--- config.mk ---
export PLATFORM = ihp-sg13g2
export DESIGN_NAME = pc_sequencer_flat
export DESIGN_NICKNAME = d
export VERILOG_FILES = /design/src/rtl/pc_sequencer_if.sv /design/src/rtl/pc_sequencer.sv /design/src/flat_wrapper.sv
export SDC_FILE = /design/constraint.sdc
export NUM_CORES = 1
export LEC_CHECK = 0
export BUFFER_PORTS_ARGS = -buffer_cell sg13g2_buf_1
export CORE_MARGIN = 22
export CORE_UTILIZATION = 50
export DETAILED_ROUTE_END_ITERATION = 12
export GPL_ROUTABILITY_DRIVEN = 0
export HOLD_SLACK_MARGIN = 0.15
export PLACE_DENSITY = 0.83
export SYNTH_ARGS = -nofsm -noshare
export SYNTH_HDL_FRONTEND = slang
export SYNTH_SLANG_ARGS = --single-unit
--- constraint.sdc ---
create_clock -name Clk -period 2.2 [get_ports Clk]
set_input_delay 0.11 -clock Clk [delete_from_list [all_inputs] [get_ports Clk]]
set_output_delay 0.11 -clock Clk [all_outputs]
set_load 0.03 [all_outputs]
--- src/rtl/pc_sequencer_if.sv ---
// Bus between the controller and pc_sequencer: program control, the branch LUT hookup and status.
// Optional PC_BR_STATS_EN adds the BrCnt taken-branch counter.
interface pc_sequencer_if #(
  parameter int D = 12,
  parameter int A = 5,
  parameter int C = 16
);
  // Handshake: there is no valid/ready pair. Start is a one-cycle pulse that is
  // taken only in IDLE or DONE. Stall, Halt, BrTaken and BrIdx describe the
  // current instruction and are sampled on every RUN cycle. LutTarget must
  // answer LutAddr combinationally in the same cycle.
  logic         Start;
  logic [D-1:0] StartPC;
  logic         Stall;
  logic         Halt;
  logic         BrTaken;
  logic [A-1:0] BrIdx;
  logic [A-1:0] LutAddr;
  logic [D-1:0] LutTarget;
  logic [D-1:0] PC;
  logic         Running;
  logic         Done;
  logic         Fault;
  logic [C-1:0] CycleCnt;
  logic [1:0]   state_dbg;
`ifdef PC_BR_STATS_EN
  logic [C-1:0] BrCnt;

  modport master (
    output Start, StartPC, Stall, Halt, BrTaken, BrIdx, LutTarget,
    input  LutAddr, PC, Running, Done, Fault, CycleCnt, state_dbg, BrCnt
  );
  modport slave (
    input  Start, StartPC, Stall, Halt, BrTaken, BrIdx, LutTarget,
    output LutAddr, PC, Running, Done, Fault, CycleCnt, state_dbg, BrCnt
  );
`else
  modport master (
    output Start, StartPC, Stall, Halt, BrTaken, BrIdx, LutTarget,
    input  LutAddr, PC, Running, Done, Fault, CycleCnt, state_dbg
  );
  modport slave (
    input  Start, StartPC, Stall, Halt, BrTaken, BrIdx, LutTarget,
    output LutAddr, PC, Running, Done, Fault, CycleCnt, state_dbg
  );
`endif
endinterface

--- src/rtl/pc_sequencer.sv ---
// Program-counter sequencer: IDLE/RUN/DONE lifecycle, LUT-indexed branches, stall, halt and fault.
// Optional macro PC_BR_STATS_EN adds a saturating taken-branch counter (BrCnt).
module pc_sequencer #(
  parameter int D = 12,
  parameter int A = 5,
  parameter int C = 16
) (
  input  logic         Clk,
  input  logic         Reset_n,
  pc_sequencer_if.slave bus
);
  typedef enum logic [1:0] {
    S_IDLE = 2'd0,
    S_RUN  = 2'd1,
    S_DONE = 2'd2
  } state_t;

  state_t       state_q;
  logic [D-1:0] pc_q;
  logic         fault_q;
  logic [C-1:0] cyc_cnt_q;
  logic [C-1:0] cyc_cnt_d;

  assign cyc_cnt_d = (cyc_cnt_q == '1) ? cyc_cnt_q : cyc_cnt_q + C'(1);

`ifdef PC_BR_STATS_EN
  logic [C-1:0] br_cnt_q;
  logic [C-1:0] br_cnt_d;
  assign br_cnt_d  = (br_cnt_q == '1) ? br_cnt_q : br_cnt_q + C'(1);
  assign bus.BrCnt = br_cnt_q;
`endif

  always_ff @(posedge Clk or negedge Reset_n) begin
    if (!Reset_n) begin
      state_q   <= S_IDLE;
      pc_q      <= '0;
      fault_q   <= 1'b0;
      cyc_cnt_q <= '0;
`ifdef PC_BR_STATS_EN
      br_cnt_q  <= '0;
`endif
    end else begin
      case (state_q)
        S_IDLE, S_DONE: begin
          // DONE holds everything until a re-run is requested.
          if (bus.Start) begin
            state_q   <= S_RUN;
            pc_q      <= bus.StartPC;
            fault_q   <= 1'b0;
            cyc_cnt_q <= '0;
`ifdef PC_BR_STATS_EN
            br_cnt_q  <= '0;
`endif
          end
        end
        S_RUN: begin
          cyc_cnt_q <= cyc_cnt_d;
          if (bus.Halt) begin
            state_q <= S_DONE;
          end else if (bus.Stall) begin
            // Branch presented with a stall is dropped; the controller repeats it.
            state_q <= S_RUN;
          end else if (bus.BrTaken && (bus.BrIdx != '0)) begin
            pc_q <= bus.LutTarget;
`ifdef PC_BR_STATS_EN
            br_cnt_q <= br_cnt_d;
`endif
          end else if (bus.BrTaken) begin
            // LUT index 0 is reserved, so a branch through it is illegal.
            fault_q <= 1'b1;
            state_q <= S_DONE;
          end else if (pc_q == '1) begin
            fault_q <= 1'b1;
            state_q <= S_DONE;
          end else begin
            pc_q <= pc_q + D'(1);
          end
        end
        default: state_q <= S_IDLE;
      endcase
    end
  end

  assign bus.LutAddr   = (state_q == S_RUN) ? bus.BrIdx : '0;
  assign bus.PC        = pc_q;
  assign bus.Running   = (state_q == S_RUN);
  assign bus.Done      = (state_q == S_DONE);
  assign bus.Fault     = fault_q;
  assign bus.CycleCnt  = cyc_cnt_q;
  assign bus.state_dbg = state_q;
endmodule

--- src/flat_wrapper.sv ---
// flat-port wrapper written by rule: the top's interface ports become plain ports
module pc_sequencer_flat 
#(
  parameter int D = 12,
  parameter int A = 5,
  parameter int C = 16
)
  (Clk, Reset_n, bus_Start, bus_StartPC, bus_Stall, bus_Halt, bus_BrTaken, bus_BrIdx, bus_LutTarget, bus_LutAddr, bus_PC, bus_Running, bus_Done, bus_Fault, bus_CycleCnt, bus_state_dbg);
  pc_sequencer_if #(.D(D), .A(A), .C(C)) bus_i ();
  input  logic Clk;
  input  logic Reset_n;
  input wire logic [$bits(bus_i.Start)-1:0] bus_Start;
  input wire logic [$bits(bus_i.StartPC)-1:0] bus_StartPC;
  input wire logic [$bits(bus_i.Stall)-1:0] bus_Stall;
  input wire logic [$bits(bus_i.Halt)-1:0] bus_Halt;
  input wire logic [$bits(bus_i.BrTaken)-1:0] bus_BrTaken;
  input wire logic [$bits(bus_i.BrIdx)-1:0] bus_BrIdx;
  input wire logic [$bits(bus_i.LutTarget)-1:0] bus_LutTarget;
  output wire logic [$bits(bus_i.LutAddr)-1:0] bus_LutAddr;
  output wire logic [$bits(bus_i.PC)-1:0] bus_PC;
  output wire logic [$bits(bus_i.Running)-1:0] bus_Running;
  output wire logic [$bits(bus_i.Done)-1:0] bus_Done;
  output wire logic [$bits(bus_i.Fault)-1:0] bus_Fault;
  output wire logic [$bits(bus_i.CycleCnt)-1:0] bus_CycleCnt;
  output wire logic [$bits(bus_i.state_dbg)-1:0] bus_state_dbg;
  assign bus_i.Start = bus_Start;
  assign bus_i.StartPC = bus_StartPC;
  assign bus_i.Stall = bus_Stall;
  assign bus_i.Halt = bus_Halt;
  assign bus_i.BrTaken = bus_BrTaken;
  assign bus_i.BrIdx = bus_BrIdx;
  assign bus_i.LutTarget = bus_LutTarget;
  assign bus_LutAddr = bus_i.LutAddr;
  assign bus_PC = bus_i.PC;
  assign bus_Running = bus_i.Running;
  assign bus_Done = bus_i.Done;
  assign bus_Fault = bus_i.Fault;
  assign bus_CycleCnt = bus_i.CycleCnt;
  assign bus_state_dbg = bus_i.state_dbg;
  pc_sequencer #(.D(D), .A(A), .C(C)) u_core (.Clk(Clk), .Reset_n(Reset_n), .bus(bus_i));
endmodule
==> results.py <==
metrics = {
    "timing": {
        "setup_violations": 0,
        "worst_pin_slew_ps": 441,
        "fmax_ghz": 0.611,
        "fin_crit_ps": 1640,
        "fin_crit_sh_pct": 74.4,
        "fin_tns_setup_ps": 0,
        "holdWs_ps": 162,
        "maxSlewViolCount": 0,
        "drv_fanout": 0,
        "hold_viol_final": 0,
        "setup_ws_ps": 563,
        "skew_ps": 4.32,
        "rsz0062_at_grt": "false",
        "slew_headroom_pct": 82.4,
    },
    "critical_path": {
        "path_cells": "and4_1 -> nand4_1 -> mux2_1 -> nor3_1 -> nand2b_1 -> dlygate4sd3_1",
        "cp.arrival_ps": 1740,
        "r2r_slack_ps": 560,
        "cp_top_family": "simple AND/OR/NAND/NOR gates",
        "cp_num_buf_inv": 1,
        "crit_type": "reg -> reg",
        "endpoint_kind": "flop",
        "cpMaxStageDelayCell": "dlygate4sd3_1",
        "cp.required_ps": 2310,
        "slowest_delay_ps": 370,
        "start_kind": "flop",
        "cp_max_fo": 8,
    },
    "layout": {
        "multi_input_area_mm2": 0.00210,
        "nets": 406,
        "nFillCells": 456,
        "final_util_pct": 61.2,
        "ff_latch_area_mm2": 0.00152,
        "diodes": 0,
        "synthToLayoutAreaGrowth_pct": 19.5,
        "drive_above_1_share_pct": 4.86,
    },
    "synth": {
        "synth_comb_area_leader": "simple AND/OR/NAND/NOR gates",
        "yosysSeqAreaShare_pct": 38.6,
        "ys_types": 33,
        "synth_seq_cells": 31,
        "syn_avg_cell_area_um2": 14.5,
        "synthTopCellsByCount": "31 x dfrbpq_1, 24 x inv_1, 21 x a22oi_1",
        "yosysWarnings": 1,
        "synth_mux_area_share_pct": 3.23,
        "yosys.area_share.simple_pct": 28.2,
        "synth_fp_nets": 307,
        "syn_area_mm2": 0.00393,
        "synth_top_area_cell": "dfrbpq_1",
        "syn_inst": 272,
        "synth_top_area_share_pct": 38.6,
        "synthXorXnorAreaFrac_pct": 0.369,
        "synthFlopType": "dfrbpq_1",
        "synth-compound-area-share_pct": 21.5,
        "yosysMostFrequentCell": "dfrbpq_1",
        "ys_top_cells_by_area": "dfrbpq_1 39%, a22oi_1 5.8%, o21ai_1 4.4%",
    },
    "grt": {
        "grt.total_usage_pct": 7.58,
        "grt-ovfl-total": 0,
        "grt_start_max_net_pins": 9,
        "antenna_found_initial": 0,
        "grt_pass1_wl_um": 14900,
        "grt_pass1_vias": 2281,
    },
    "die": {
        "nWellTaps": 0,
        "fp.dieW_um": 133,
        "ios": 73,
        "fp.dieArea_mm2": 0.0176,
        "core_area_mm2": 0.00768,
        "rows": 23,
        "start_util_pct": 51.2,
        "die_h_um": 133,
    },
    "placement": {
        "io_buffers": 72,
        "pre_cts_slack_ps": 598,
        "dp_hpwl_um": 7590,
    },
    "clock_tree": {
        "cts_made_buffers": 9,
        "postCtsSetupRepairBufs": 0,
        "path_clk_slew_ps": 40,
        "h-tree-depth": 3,
        "clock-root-buffer": "buf_4",
        "clkSinkCount": 31,
        "insertion_delay_ps": 220,
        "postCtsHoldBufs": 7,
        "cts_max_path_buffers": 2,
        "cts_resized": 0,
        "cts_tree": "built",
    },
    "power": {
        "ir_worst_vdd_mv": 3.79,
        "pwr-share-clk_pct": 12.9,
        "leakage_nw": 200,
        "seq_power_share_pct": 51.1,
        "switching_share_pct": 35.2,
        "intPower_w": 0.00146,
        "comb_power_share_pct": 35.9,
        "power_switching_w": 0.000791,
        "p_per_area_mw_per_mm2": 479,
    },
    "flow_run": {
        "maxCapViolCount": 0,
    },
    "detailed_routing": {
        "drc": 0,
        "initialDrtViolationCount": 221,
        "ant_nets": 0,
        "firstDrtPassIters": 4,
        "wl_um": 9570,
        "vias": 2347,
        "via_per_inst": 6.34,
        "wl_per_cell_um": 25.9,
    },
    "run_status": {
        "outcome": "finished clean",
    },
    "hold_path": {
        "hold_path.class": "in -> reg",
    },
}
## state kept, by name (all words and copies together) (netlist names)
signal,cells
u_core.bus.state_dbg,2
u_core.bus.PC,12
u_core.bus.CycleCnt,16
u_core.bus.Fault,1
## kinds of logic after synthesis
group / count (synthesis)
AND/OR/NAND/NOR: 114
AO/OA/AOI/OAI: 79
buffers and inverters: 40
flip-flops: 31
multiplexers: 7
XOR/XNOR: 1
## cell type report
cell class	instances	share of cell area, %
Clock buffer	9	2.78
Timing Repair Buffer	103	17.3
Inverter	25	2.93
Multi-Input combinational cell	201	44.6
Clock inverter	1	0.116
Sequential cell	31	32.3
## worst register-to-register path, stage delays in order (launching register included)
cell and delay [ps]:
dfrbpq_1 250, and4_1 270, nand4_1 230, mux2_1 210
nor3_1 100, nand2b_1 90, dlygate4sd3_1 370
## power groups by stage
stage          logic (W)  clock network [W]  registers, W
2_1_floorplan   0.000401                  0       0.00130
3_3_place_gp    0.000785                  0       0.00115
3_5_place_dp    0.000796                  0       0.00116
4_1_cts         0.000814           0.000302       0.00115
5_1_grt         0.000879           0.000326       0.00117
6_report        0.000808           0.000291       0.00115
## metal layers
layer | vias up | wire length [µm] | GRT usage, %
Metal1 | 1190 | - | -
Metal2 | 1083 | 5130 | 20.8
Metal3 | 74 | 4080 | 10.7
Metal4 | 0 | 355 | 0
Metal5 | - | 0 | 0
## worst paths after layout
path,from,to,depth (start not counted)
worst max-delay path,u_core.bus.PC[0],u_core.bus.state_dbg[1],6
worst min-delay path,bus_StartPC[4],u_core.bus.PC[4],4
worst max register to register,u_core.bus.PC[0],u_core.bus.state_dbg[1],6
worst min register to register,u_core.bus.CycleCnt[15],u_core.bus.CycleCnt[15],2
max in group asynchronous,Reset_n,u_core.bus.CycleCnt[10],3
min in group asynchronous,Reset_n,u_core.bus.PC[7],1
## placed cells by master (no fill, tap or decap), types with 2 or more instances in the layout
master          n
a21o_1         13
a21oi_1        18
a21oi_2         3
a221oi_1        5
a22oi_1        21
and2_1         17
and3_1          3
and4_1          6
buf_1          96
buf_4           9
dfrbpq_1       31
dlygate4sd3_1   7
inv_1          25
mux2_1          7
nand2_1        12
nand2b_1        6
nand3_1         9
nand4_1         8
nor2_1         20
nor2b_1         4
nor3_1          9
nor3_2          2
o21ai_1        19
or2_1           2
or3_1          11
## stage by stage
stage                     instances  cell area (µm²)  power [W]
after detailed placement        353             4450    0.00195
after CTS                       370             4700    0.00226
after floorplan                 272             3930    0.00170
after global routing            370             4700    0.00238
final                           370             4700    0.00225
after global placement          353             4450    0.00193
Power figures use the tool's default switching activity.
